[src/rtl/conv_encoder.sv]
// Rate-1/2, K=3 convolutional encoder: serialises one DATA_W-bit message MSB first and
// presents the full 2*DATA_W-bit codeword on code_out with a one-cycle done pulse.
module conv_encoder #(
  parameter int unsigned DATA_W = 8,
  parameter logic [2:0]  G0     = 3'b111,
  parameter logic [2:0]  G1     = 3'b101
) (
  input  logic                  i_clk,
  input  logic                  i_rst,
  input  logic                  i_en,
  input  logic                  i_start,
  input  logic [DATA_W-1:0]     i_data_in,
  output logic [2*DATA_W-1:0]   o_code_out,
  output logic                  o_done_flag,
  output logic                  o_busy
);

  localparam int unsigned   CntW    = (DATA_W > 1) ? $clog2(DATA_W) : 1;
  localparam logic [CntW-1:0] LastCnt = CntW'(DATA_W - 1);

  typedef enum logic [1:0] {StIdle, StEncode, StDone} state_e;

  state_e                r_state, w_state_nxt;
  logic [DATA_W-1:0]     r_msg, w_msg_nxt;
  logic                  r_s1, w_s1_nxt;
  logic                  r_s2, w_s2_nxt;
  logic [CntW-1:0]       r_cnt, w_cnt_nxt;
  logic [2*DATA_W-1:0]   r_acc, w_acc_nxt;
  logic [2*DATA_W-1:0]   r_code, w_code_nxt;
  logic                  r_done, w_done_nxt;

  logic                  w_u, w_p0, w_p1;
  logic [2*DATA_W-1:0]   w_acc_shift;

  // Message is consumed from the top by shifting, so the current bit is always the MSB.
  // Pairs are shifted in at the bottom; after DATA_W steps the first pair sits at the top.
  assign w_u         = r_msg[DATA_W-1];
  assign w_p0        = ^({w_u, r_s1, r_s2} & G0);
  assign w_p1        = ^({w_u, r_s1, r_s2} & G1);
  assign w_acc_shift = {r_acc[2*DATA_W-3:0], w_p0, w_p1};

  always_comb begin
    w_state_nxt = r_state;
    w_msg_nxt   = r_msg;
    w_s1_nxt    = r_s1;
    w_s2_nxt    = r_s2;
    w_cnt_nxt   = r_cnt;
    w_acc_nxt   = r_acc;
    w_code_nxt  = r_code;
    w_done_nxt  = r_done;

    if (i_en) begin
      w_done_nxt = 1'b0;
      unique case (r_state)
        StIdle: begin
          if (i_start) begin
            w_msg_nxt   = i_data_in;
            w_s1_nxt    = 1'b0;
            w_s2_nxt    = 1'b0;
            w_cnt_nxt   = '0;
            w_acc_nxt   = '0;
            w_state_nxt = StEncode;
          end
        end
        StEncode: begin
          w_msg_nxt = {r_msg[DATA_W-2:0], 1'b0};
          w_s2_nxt  = r_s1;
          w_s1_nxt  = w_u;
          w_cnt_nxt = r_cnt + CntW'(1);
          w_acc_nxt = w_acc_shift;
          if (r_cnt == LastCnt) begin
            w_code_nxt  = w_acc_shift;
            w_done_nxt  = 1'b1;
            w_state_nxt = StDone;
          end
        end
        StDone: begin
          w_state_nxt = StIdle;
        end
        default: begin
          w_state_nxt = StIdle;
        end
      endcase
    end
  end

  always_ff @(posedge i_clk) begin
    if (i_rst) begin
      r_state <= StIdle;
      r_msg   <= '0;
      r_s1    <= 1'b0;
      r_s2    <= 1'b0;
      r_cnt   <= '0;
      r_acc   <= '0;
      r_code  <= '0;
      r_done  <= 1'b0;
    end else begin
      r_state <= w_state_nxt;
      r_msg   <= w_msg_nxt;
      r_s1    <= w_s1_nxt;
      r_s2    <= w_s2_nxt;
      r_cnt   <= w_cnt_nxt;
      r_acc   <= w_acc_nxt;
      r_code  <= w_code_nxt;
      r_done  <= w_done_nxt;
    end
  end

  assign o_code_out  = r_code;
  assign o_done_flag = r_done;
  assign o_busy      = (r_state != StIdle);

endmodule

[config.mk]
export PLATFORM = asap7
export DESIGN_NAME = conv_encoder
export DESIGN_NICKNAME = d
export VERILOG_FILES = /design/src/rtl/conv_encoder.sv
export SDC_FILE = /design/constraint.sdc
export NUM_CORES = 1
export LEC_CHECK = 0
export BUFFER_PORTS_ARGS = -buffer_cell BUFx2_ASAP7_75t_R
export CAP_MARGIN = 20
export CORE_ASPECT_RATIO = 0.6
export CORE_UTILIZATION = 35
export CORNER = TC
export DETAILED_ROUTE_END_ITERATION = 8
export SYNTH_ARGS = -nofsm -noshare
export SYNTH_HDL_FRONTEND = slang
export SYNTH_SLANG_ARGS = --single-unit
export TNS_END_PERCENT = 20
[constraint.sdc]
# times in ps, capacitances in fF
create_clock -name i_clk -period 610 [get_ports i_clk]
set_input_delay 91.5 -clock i_clk [delete_from_list [all_inputs] [get_ports i_clk]]
set_output_delay 91.5 -clock i_clk [all_outputs]
set_load 3 [all_outputs]
**Word-level counts from Yosys, hierarchy flattened**

Cells that the tools add are included.

- Equal/unequal tests: 4
- Reductions and logical operators: 8
- Add/subtract/negate cells: 1
- Multiplexer cells: 14

Operator list:

| cell | number |
|---|---|
| $pmux 14 s2 | 1 |
| $pmux 8 s2 | 1 |
| $mux 14 | 1 |
| $reduce_and 3->1 | 3 |
| $mux 8 | 1 |
| $pmux 3 s2 | 1 |
| $reduce_xor 3->1 | 2 |
| $mux 2 | 2 |
| $ne 2x2->1 const B | 2 |
| $pmux 1 s2 | 2 |
| $pmux 2 s2 | 1 |
| $reduce_bool 2->1 | 2 |
| $add 3x1->3 const B | 1 |
| $eq 3x3->1 const B | 1 |
| $mux 1 | 3 |
| $mux 3 | 1 |
| $eq 2x1->1 const B | 1 |
| $logic_not 2->1 | 1 |

- Word-level logic and storage cells: 35
- Bits of input ports: 12
- Output and inout port bits: 18
- Register bits: 46

**Logic depth before layout (Yosys ltp)**

Gate-level depths: netlist of run 1.

- Depth after elaboration: 3
- Depth in mapped cells: 7
- Gate-level depth less buffers: 4

**Worst setup path before layout of run 1**

OpenSTA, ideal clock, no wires.

- Kind: in2reg
- Start point: in i_en
- End point: reg r_s1
- Setup time: 17.2 ps
- Buffers on the path: 2
- Data arrival time: 232.1 ps
- Path slack: 360.7 ps
- Stages: 6
- Required time: 592.8 ps
- Cells stage by stage: NAND2x1 > OR2x2 > BUFx3 > BUFx3 > OAI22x1 > AND2x2

- Word-level cells in the longest chain between the ends: 1

RTL lines:

| element | line | RTL |
|---|---|---|
| start: declaration | 10 | `input logic i_en,` |
| $reduce_and 3->1 (no source line) | n/a |  |
| end signal: assignment | 100 | `r_s1 <= w_s1_nxt;` |
| end: declaration | 25 | `logic r_s1, w_s1_nxt;` |

Every way passes these cells.
A chain may end at the register's enable or synchronous reset.

**Final worst setup path of run 1**

- Start point: reg r_state[1]
- End point: reg r_msg[3]

- Word-level cells in the longest chain between the ends: 3
- Elaborated cells on any way between the ends: 6
- Those cells by class: eq/ne (2); mux (1); reduce/logical (3)

RTL lines:

| element | line | RTL |
|---|---|---|
| start: declaration | 23 | `state_e r_state, w_state_nxt;` |
| start signal: assignment | 89 | `r_state <= StIdle;` |
| start signal: assignment | 98 | `r_state <= w_state_nxt;` |
| $eq 2x1->1 / $logic_not 2->1 (equally long branches) | 54 | `unique case (r_state)` |
| $reduce_bool 2->1 (no source line) / $ne 2x2->1 (equally long branches) | n/a |  |
| $reduce_and 3->1 (no source line) | n/a |  |
| end signal: assignment | 99 | `r_msg <= w_msg_nxt;` |
| end: declaration | 24 | `logic [DATA_W-1:0] r_msg, w_msg_nxt;` |

Parallel ways exist; a longest one is shown, timed or not.

==> impl_metrics.toml, run 1 <==
[clock_network]
cts.reportedPaths.clkPinSlew_ps = 26
setup_bufs_post_cts = 0
clock_tree.buffer_depth = 2
clock_tree_from_tritoncts = "built"
cts_htree_levels = 2
post_cts_resize_count = 0
hold_buffers = 0
clock_tree.root_cell = "BUFx4_ASAP7_75t_R"
numCtsBuffers = 5
clk_latency_ps = 58
clock-sinks = 46

[yosys]
gate_count_after_technology_mapping = 225
synth-warning-count = 1
flip_flop_and_latch_count_after_synthesis = 46
post-synth-top-area-fraction_pct = 44.86
synth_top_area_cell = "DFFHQNx1_ASAP7_75t_R"
synth_area_um2 = 29.90
syn_area_per_cell_um2 = 0.1329
number_of_different_library_cells_in_the_post_synthesis_netlist = 24
syn-num-nets = 237
synth_sequential_area_ratio_pct = 44.86
synth_top_cells_by_area = "DFFHQNx1_ASAP7_75t_R (45%), OA211x2_ASAP7_75t_R (9.4%), OAI22x1_ASAP7_75t_R (6.8%), INVx1_ASAP7_75t_R (6.4%), NAND2x1_ASAP7_75t_R (6.4%)"

[timing]
min_period_ps = 313.6
tightestPinTransition_ps = 208.0
rsz0062_at_grt = "false"
final_period_util_pct = 51.41
fmax_mhz = 3189
report.final.hold_viol_count = 0
max_slew_margin_pct = 34.99
totalNegativeSetupSlack_ps = 0
timing_max_transition_violations_final = 0
finalWorstSetupSlack_ps = 296.4
final_setup_skew_ps = 3.142
final-setup-viol-count = 0

[critical_path]
crit_path_start = "r_state[1]"
worstPathCellList = "NAND2x1, AOI21x1, BUFx6f, OA211x2, AOI211x1"
worstReg2RegStart = "r_state[1]"
timing.critical_path.slowest_cell_delay_ps = 94
critPathTopFamily = "compound AO/OA/AOI/OAI gates"
top_fanout_value_on_the_critical_path = 16
r2r_end = "r_msg[3]"
critical_path_buf_inv_count = 1
endpoint_kind = "flop"
setup.worst_path.class = "reg -> reg"
reg2regPathDepth = 5
worst_ep_arrival_time_ps = 360
critical_path_depth_in_cells = 5
worstSetupEndpoint = "r_msg[3]"
cp_required_ps = 656
setup_slack_of_the_most_critical_reg_to_reg_path_ps = 296
critical_path.slowest_cell = "DFFHQNx1_ASAP7_75t_R"
startpoint_type = "flop"

[placement]
dp_hpwl_um = 344.1
io_buffers = 29
gp_routability_congestion = 0.4967
place_ws_ps = 285.0

[worst_hold_path]
hp-start = "r_msg[4]"
hold_path_class = "reg -> reg"

[pwr]
comb_power_share_pct = 9.2
leakage_nw = 29.72
pwrdens_mw_per_mm2 = 4919
internal-power_w = 0.0001215
worst_ir_drop_vdd_mv = 1.108
p_sw_share_pct = 25.04
p_clk_share_pct = 33.4
switching_power_w = 0.00004059
p_seq_share_pct = 57.4

[routing]
detail_route.wl_per_cell_um = 1.649
post_drt_via_cell_ratio = 6.251
dr_total_vias = 1869
routed_wirelength_um = 493
route.antenna.remaining_nets = 0
drc_errors = 0
drt_iter0_markers = 52
detailedRoute.firstPassIterationCount = 3

[die]
die_y_um = 9.160
fp.coreArea_um2 = 83.40
die_x_um = 13.93
floorplan.rows = 26
io_pins = 30
die_area_um2 = 127.6
floorplan.initialDensity_pct = 35.86

[finish]
final_layout_size_suffix_gt1_share_pct = 34.41
flow.area_growth_from_synthesis_pct = 10.19
finish.net_count = 258
antenna_cells = 0

[job]
max-cap-violations = 0

[global_routing]
grt_use_total_pct = 5.188
overflow = 0
grt_pass1_vias = 1764
grt_first_pass_wirelength_um = 835
largest_net_degree_at_the_start_of_global_routing = 36

[outcome]
run_status = "finished clean"
-- Yosys cell counts --
master                number
OR3x1_ASAP7_75t_R          2
DFFHQNx1_ASAP7_75t_R      46
AO32x1_ASAP7_75t_R         1
OAI21x1_ASAP7_75t_R        1
BUFx2_ASAP7_75t_R          9
BUFx3_ASAP7_75t_R          4
NAND2x1_ASAP7_75t_R       22
BUFx12f_ASAP7_75t_R        1
AOI211x1_ASAP7_75t_R       7
OA211x2_ASAP7_75t_R       24
AOI21x1_ASAP7_75t_R        3
XNOR2x2_ASAP7_75t_R        1
AND2x2_ASAP7_75t_R        15
AO21x1_ASAP7_75t_R        12
OA21x2_ASAP7_75t_R         4
OR2x2_ASAP7_75t_R          1
BUFx6f_ASAP7_75t_R         3
NOR2x1_ASAP7_75t_R         4
OAI22x1_ASAP7_75t_R       14
AND3x1_ASAP7_75t_R         2
INVx1_ASAP7_75t_R         44
XOR2x2_ASAP7_75t_R         1
OR4x1_ASAP7_75t_R          2
AND4x1_ASAP7_75t_R         2
-- power by group through the flow --
stage	combinational, W	sequential, W	clock, W
after floorplan	0.0000139	0.0000960	0
after global placement	0.0000146	0.0000969	0
after detailed placement	0.0000149	0.0000969	0
after CTS	0.0000150	0.0000930	0.0000552
after global routing	0.0000157	0.0000931	0.0000581
final	0.0000149	0.0000930	0.0000542
-- metal layers --
metal,track usage (%),routed length [µm]
M7,0,0
M6,0,0
M5,1.800,13
M4,2.681,55
M3,7.231,171
M2,14.08,253
-- registers in the layout (all words and copies together) (netlist names) --
signal,count
r_cnt,3
r_state,2
o_done_flag,1
r_s2,1
o_code_out,16
r_s1,1
r_acc,14
r_msg,8
-- worst reg2reg max path: cells and delay by family, from the launching register on --
family,cells,stage delay (ps)
compound gates,3,112
buf+inv,1,45
simple gates,1,52
flops,1,94
-- stage by stage --
stage                     instances  util, %  cell area [µm²]  total power [W]  hold slack [ps]
final                           299    39.51            32.95        0.0001621            57.62
after global routing            299    39.51            32.95        0.0001670            57.96
after detailed placement        291    38.44            32.06        0.0001118            57.07
after floorplan                 225        -            29.90        0.0001098            55.42
after CTS                       299    39.51            32.95        0.0001632            57.45
after global placement          290    38.27            31.92        0.0001115            57.34
-- layout make-up --
class / count / area, µm²
sequential: 46 / 13.41
fill: 428 / 50.45
clock inverter: 1 / 0.1021
tap: 52 / 1.516
multi-input combinational: 118 / 12.86
clock buffer: 7 / 0.7873
timing repair buffer: 31 / 2.347
inverter: 44 / 1.925
-- cell usage in the layout (no fill, tap or decap) --
master	synthesis	layout
DFFHQNx1_ASAP7_75t_R	46	46
INVx1_ASAP7_75t_R	44	44
BUFx2_ASAP7_75t_R	9	30
OA211x2_ASAP7_75t_R	24	24
NAND2x1_ASAP7_75t_R	22	22
AND2x2_ASAP7_75t_R	15	15
OAI22x1_ASAP7_75t_R	14	14
AO21x1_ASAP7_75t_R	12	12
AOI211x1_ASAP7_75t_R	7	7
BUFx4_ASAP7_75t_R	0	5
NOR2x1_ASAP7_75t_R	4	4
OA21x2_ASAP7_75t_R	4	4
AOI21x1_ASAP7_75t_R	3	3
OR3x1_ASAP7_75t_R	2	2
AND3x1_ASAP7_75t_R	2	2
OR4x1_ASAP7_75t_R	2	2
AND4x1_ASAP7_75t_R	2	2
XOR2x2_ASAP7_75t_R	1	1
XNOR2x2_ASAP7_75t_R	1	1
OR2x2_ASAP7_75t_R	1	1
OAI21x1_ASAP7_75t_R	1	1
AO32x1_ASAP7_75t_R	1	1
INVx5_ASAP7_75t_R	0	1
BUFx10_ASAP7_75t_R	0	1
BUFx6f_ASAP7_75t_R	3	1
BUFx3_ASAP7_75t_R	4	1
-- worst min path at each step --
stage          depth (start not counted)  endpoint
2_1_floorplan                          1  r_msg[1]
3_3_place_gp                           1  r_msg[2]
3_5_place_dp                           1  r_msg[1]
4_1_cts                                1  r_msg[5]
5_1_grt                                1  r_msg[1]
6_report                               1  r_msg[4]
-- cell families (layout without fill, tap and decap cells) --
family	after synthesis	count (layout)	synth area share [%]
AOI/OAI and AO/OA	66	66	27.11
buffers and inverters	61	83	12.14
and+or+nand+nor	50	50	14.82
DFF	46	46	44.86
xor gates and xnor gates	2	2	1.073
No activity file was read; power rests on OpenSTA's default activity.
==> inputs of run 2 (changes only) <==
clock period = 320 ps   (was 610 ps; I/O delays follow)
==> impl_metrics.toml, run 2 (synthesis gave the netlist of run 1 again) <==
[pwr]
switching_power_w = 0.00007985
leakage_nw = 30.88
p_sw_share_pct = 23.53
comb_power_share_pct = 8.4
pwrdens_mw_per_mm2 = 10110
internal-power_w = 0.0002596
p_clk_share_pct = 39.4
worst_ir_drop_vdd_mv = 2.866
p_seq_share_pct = 52.2

[critical_path]
startpoint_type = "flop"
critical_path_buf_inv_count = 1
endpoint_kind = "flop"
r2r_end = "r_msg[7]"
timing.critical_path.slowest_cell_delay_ps = 83
reg2regPathDepth = 4
worstPathCellList = "INVx1, NAND2x1, OA211x2, AOI211x1"
critPathTopFamily = "flip-flops"
critical_path.slowest_cell = "DFFHQNx1_ASAP7_75t_R"
worstReg2RegStart = "r_state[0]"
cp_required_ps = 364
worst_ep_arrival_time_ps = 311
setup_slack_of_the_most_critical_reg_to_reg_path_ps = 53
top_fanout_value_on_the_critical_path = 12
setup.worst_path.class = "reg -> reg"

[clock_network]
clock_tree_from_tritoncts = "built"
cts_htree_levels = 2
clk_latency_ps = 58
hold_buffers = 0
numCtsBuffers = 5
clock_tree.root_cell = "BUFx4_ASAP7_75t_R"
post_cts_resize_count = 0
cts.reportedPaths.clkPinSlew_ps = 27
clock_tree.buffer_depth = 2
setup_bufs_post_cts = 0
clock-sinks = 46

[timing]
rsz0062_at_grt = "false"
final-setup-viol-count = 0
final_period_util_pct = 83.48
report.final.hold_viol_count = 0
totalNegativeSetupSlack_ps = 0
min_period_ps = 267.1
tightestPinTransition_ps = 107.7
timing_max_transition_violations_final = 0
final_setup_skew_ps = 4.216
max_slew_margin_pct = 66.36
fmax_mhz = 3743

[global_routing]
overflow = 0
largest_net_degree_at_the_start_of_global_routing = 35
grt_first_pass_wirelength_um = 800
grt_pass1_vias = 1647
grt_use_total_pct = 4.842

[routing]
drc_errors = 0
post_drt_via_cell_ratio = 6.017
dr_total_vias = 1817
route.antenna.remaining_nets = 0
detailedRoute.firstPassIterationCount = 3
detail_route.wl_per_cell_um = 1.606
drt_iter0_markers = 53
routed_wirelength_um = 485

[finish]
layout.cells.most_common_list = "DFFHQNx1_ASAP7_75t_R (46), INVx1_ASAP7_75t_R (44), BUFx2_ASAP7_75t_R (29), OA211x2_ASAP7_75t_R (24), NAND2x1_ASAP7_75t_R (22)"
num-fill-cells = 387
layout.cells.most_common = "DFFHQNx1_ASAP7_75t_R"
final-seq-area_um2 = 13.41
finish.net_count = 261
multiInputGateArea_um2 = 12.86
final_layout_size_suffix_gt1_share_pct = 35.20
antenna_cells = 0
design_area_um2 = 33.58
largest_register_ffs = 16
flow.area_growth_from_synthesis_pct = 12.28

[die]
floorplan.rows = 26
die_y_um = 9.160
fp.coreArea_um2 = 83.40
die_x_um = 13.93
io_pins = 30
floorplan.initialDensity_pct = 35.86
die_area_um2 = 127.6

[worst_hold_path]
hold_path_class = "in -> reg"
hp-start = "i_rst"
hold_path_depth = 2
worst_hold_path.endpoint = "r_cnt[2]"

[placement]
postPlaceCellArea_um2 = 32.32
dp_hpwl_um = 339
gp_routability_congestion = 0.4982
io_buffers = 29

[outcome]
run_status = "finished clean"

[job]
max-cap-violations = 0
-- run 2: area by class of cell --
class	count	area share, %
clock buffer	7	3.430
clock inverter	1	0.3040
inverter	44	5.732
multi-input combinational	118	38.30
sequential	46	39.95
tap	52	4.516
timing repair buffer	34	7.772
-- run 2: worst max-delay path by stage --
| stage | from | slack, ps | endpoint | depth (start not counted) |
|---|---|---|---|---|
| CTS | r_state[0] | 54 | r_msg[7] | 4 |
| floorplan | r_cnt[0] | 87 | o_code_out[10] | 7 |
| detailed placement | r_state[0] | 57 | r_msg[5] | 4 |
| global route | r_state[0] | 41 | r_msg[7] | 4 |
| global placement | r_state[0] | 55 | r_msg[5] | 4 |
| finish | r_state[0] | 53 | r_msg[7] | 4 |
-- run 2: metrics by stage --
stage	power, W	instances	util, %	setup WS [ps]	hold WS, ps
after floorplan	0.0002093	225	-	86.52	43.69
after global placement	0.0002132	294	38.76	54.92	57.15
after detailed placement	0.0002130	294	38.76	56.87	57.86
after CTS	0.0003413	302	40.26	53.53	21.57
after global routing	0.0003476	302	40.26	41.30	20.86
final	0.0003394	302	40.26	52.86	23.36
-- run 2: power groups by stage --
stage / clock network [W] / logic [W] / registers [W]
floorplan: 0 / 0.0000264 / 0.000183
global placement: 0 / 0.0000286 / 0.000185
detailed placement: 0 / 0.0000284 / 0.000185
CTS: 0.000136 / 0.0000285 / 0.000177
global route: 0.000140 / 0.0000299 / 0.000177
finish: 0.000134 / 0.0000285 / 0.000177
-- run 2: metal layers --
layer,track usage [%],wire length (µm),up-vias
M2,12.97,256,948
M7,0,0,-
M6,0,0,0
M1,-,-,786
M5,1.211,10,0
M4,2.743,40,16
M3,7.062,179,67
==> inputs of run 3 (changes only) <==
clock period = 260 ps   (was 320 ps; I/O delays follow)
==> impl_metrics.toml, run 3 (synthesis gave the netlist of run 1 again) <==
[routing]
m4WireLength_um = 40
route.antenna.remaining_nets = 0
drc_errors = 0
dr_total_vias = 1893
detail_route.wl_per_cell_um = 1.573
routed_wirelength_um = 483
topRoutingLayerUsed = "M5"
detailed_routing_wirelength_on_m2_um = 251
post_drt_via_cell_ratio = 6.166
wl_m3_um = 178
detailedRoute.firstPassIterationCount = 2
drt_iter0_markers = 67

[die]
die_area_um2 = 127.6
die_x_um = 13.93
io_pins = 30
die_y_um = 9.160
fp.coreArea_um2 = 83.40
floorplan.rows = 26
floorplan.initialDensity_pct = 35.86

[clock_network]
cts_htree_levels = 2
hold_buffers = 0
clock_tree.buffer_depth = 2
setup_bufs_post_cts = 0
numCtsBuffers = 5
clock_tree_from_tritoncts = "built"
post_cts_resize_count = 0
cts.reportedPaths.clkPinSlew_ps = 27
clock_tree.root_cell = "BUFx4_ASAP7_75t_R"
clk_latency_ps = 58
clock-sinks = 46

[worst_hold_path]
hold_path_depth = 2
hold_path_class = "in -> reg"
hp-start = "i_rst"

[finish]
largest_register_ffs = 16
multiInputGateArea_um2 = 12.86
final-seq-area_um2 = 13.41
final_layout_size_suffix_gt1_share_pct = 36.47
layout.cells.most_common = "DFFHQNx1_ASAP7_75t_R"
finish.net_count = 266
layout.cells.most_common_list = "DFFHQNx1_ASAP7_75t_R (46), INVx1_ASAP7_75t_R (44), BUFx2_ASAP7_75t_R (30), OA211x2_ASAP7_75t_R (24), NAND2x1_ASAP7_75t_R (22)"
flow.area_growth_from_synthesis_pct = 13.21
num-fill-cells = 416
design_area_um2 = 33.85
antenna_cells = 0

[timing]
max_slew_margin_pct = 67.79
rsz0062_at_grt = "false"
final_period_util_pct = 94.45
final-setup-viol-count = 0
final_setup_skew_ps = 3.786
totalNegativeSetupSlack_ps = 0
report.final.hold_viol_count = 0
timing_max_transition_violations_final = 0
min_period_ps = 245.6
tightestPinTransition_ps = 103.1
fmax_mhz = 4072

[pwr]
design_power_total_w = 0.0004031
p_seq_share_pct = 54.0
internal-power_w = 0.0003080
p_clk_share_pct = 36.7
switching_power_w = 0.00009506
pwrdens_mw_per_mm2 = 11910
worst_ir_drop_vdd_mv = 3.464
p_sw_share_pct = 23.58
comb_power_share_pct = 9.3
leakage_nw = 31.46

[global_routing]
overflow = 0
grt_first_pass_wirelength_um = 807
grt_use_total_pct = 4.908
largest_net_degree_at_the_start_of_global_routing = 36
grt_pass1_vias = 1700

[placement]
dp_hpwl_um = 341.7
postPlaceCellArea_um2 = 32.76
io_buffers = 29
gp_routability_congestion = 0.4992

[critical_path]
cp_required_ps = 306
timing.critical_path.slowest_cell_delay_ps = 86
critical_path_depth_in_cells = 4
critical_path_buf_inv_count = 1
setup.worst_path.class = "reg -> reg"
reg2regPathDepth = 4
critPathTopFamily = "flip-flops"
top_fanout_value_on_the_critical_path = 14
worst_ep_arrival_time_ps = 292
critical_path.slowest_cell = "DFFHQNx1_ASAP7_75t_R"
endpoint_kind = "flop"
startpoint_type = "flop"
worstPathCellList = "AOI21x1, BUFx3, OAI22x1, AND2x2"
crit_path_start = "r_state[0]"
worstReg2RegStart = "r_state[0]"

[outcome]
run_status = "finished clean"

[job]
max-cap-violations = 0
## run 3: metrics by stage
stage	cells	hold WS [ps]	setup slack (ps)	utilization, %
global route	307	13.95	4.647	40.59
CTS	307	14.25	18.26	40.59
floorplan	225	34.69	26.52	-
detailed placement	299	57.11	19.35	39.28
global placement	299	57.25	20.10	39.28
finish	307	14.77	14.43	40.59
## run 3: power by group through the flow
| stage | combinational, W | sequential (W) | clock (W) |
|---|---|---|---|
| 4_1_cts | 0.0000377 | 0.000218 | 0.000150 |
| 3_5_place_dp | 0.0000377 | 0.000227 | 0 |
| 2_1_floorplan | 0.0000325 | 0.000225 | 0 |
| 3_3_place_gp | 0.0000375 | 0.000227 | 0 |
| 6_report | 0.0000374 | 0.000218 | 0.000148 |
| 5_1_grt | 0.0000394 | 0.000218 | 0.000157 |
## run 3: area by class of cell
class	count	share of cell area, %
flip-flops and latches	46	39.62
clock buffers	7	3.015
multi-input cells	118	37.98
inverters	44	5.685
well taps	52	4.479
clock inverters	1	0.2153
repair buffers	39	9.001
## run 3: final timing paths
| check | to | slack, ps |
|---|---|---|
| max | r_acc[10] | 14 |
| min | r_msg[3] | 15 |
| max reg2reg | r_acc[10] | 14 |
| min reg2reg | r_msg[5] | 58 |
## run 3: metal layers
metal  GRT usage [%]  vias to the layer above
M7                 0                        -
M6                 0                        0
M5             1.473                        0
M4             2.307                       16
M3             6.893                       76
M2             13.68                     1005
M1                 -                      796
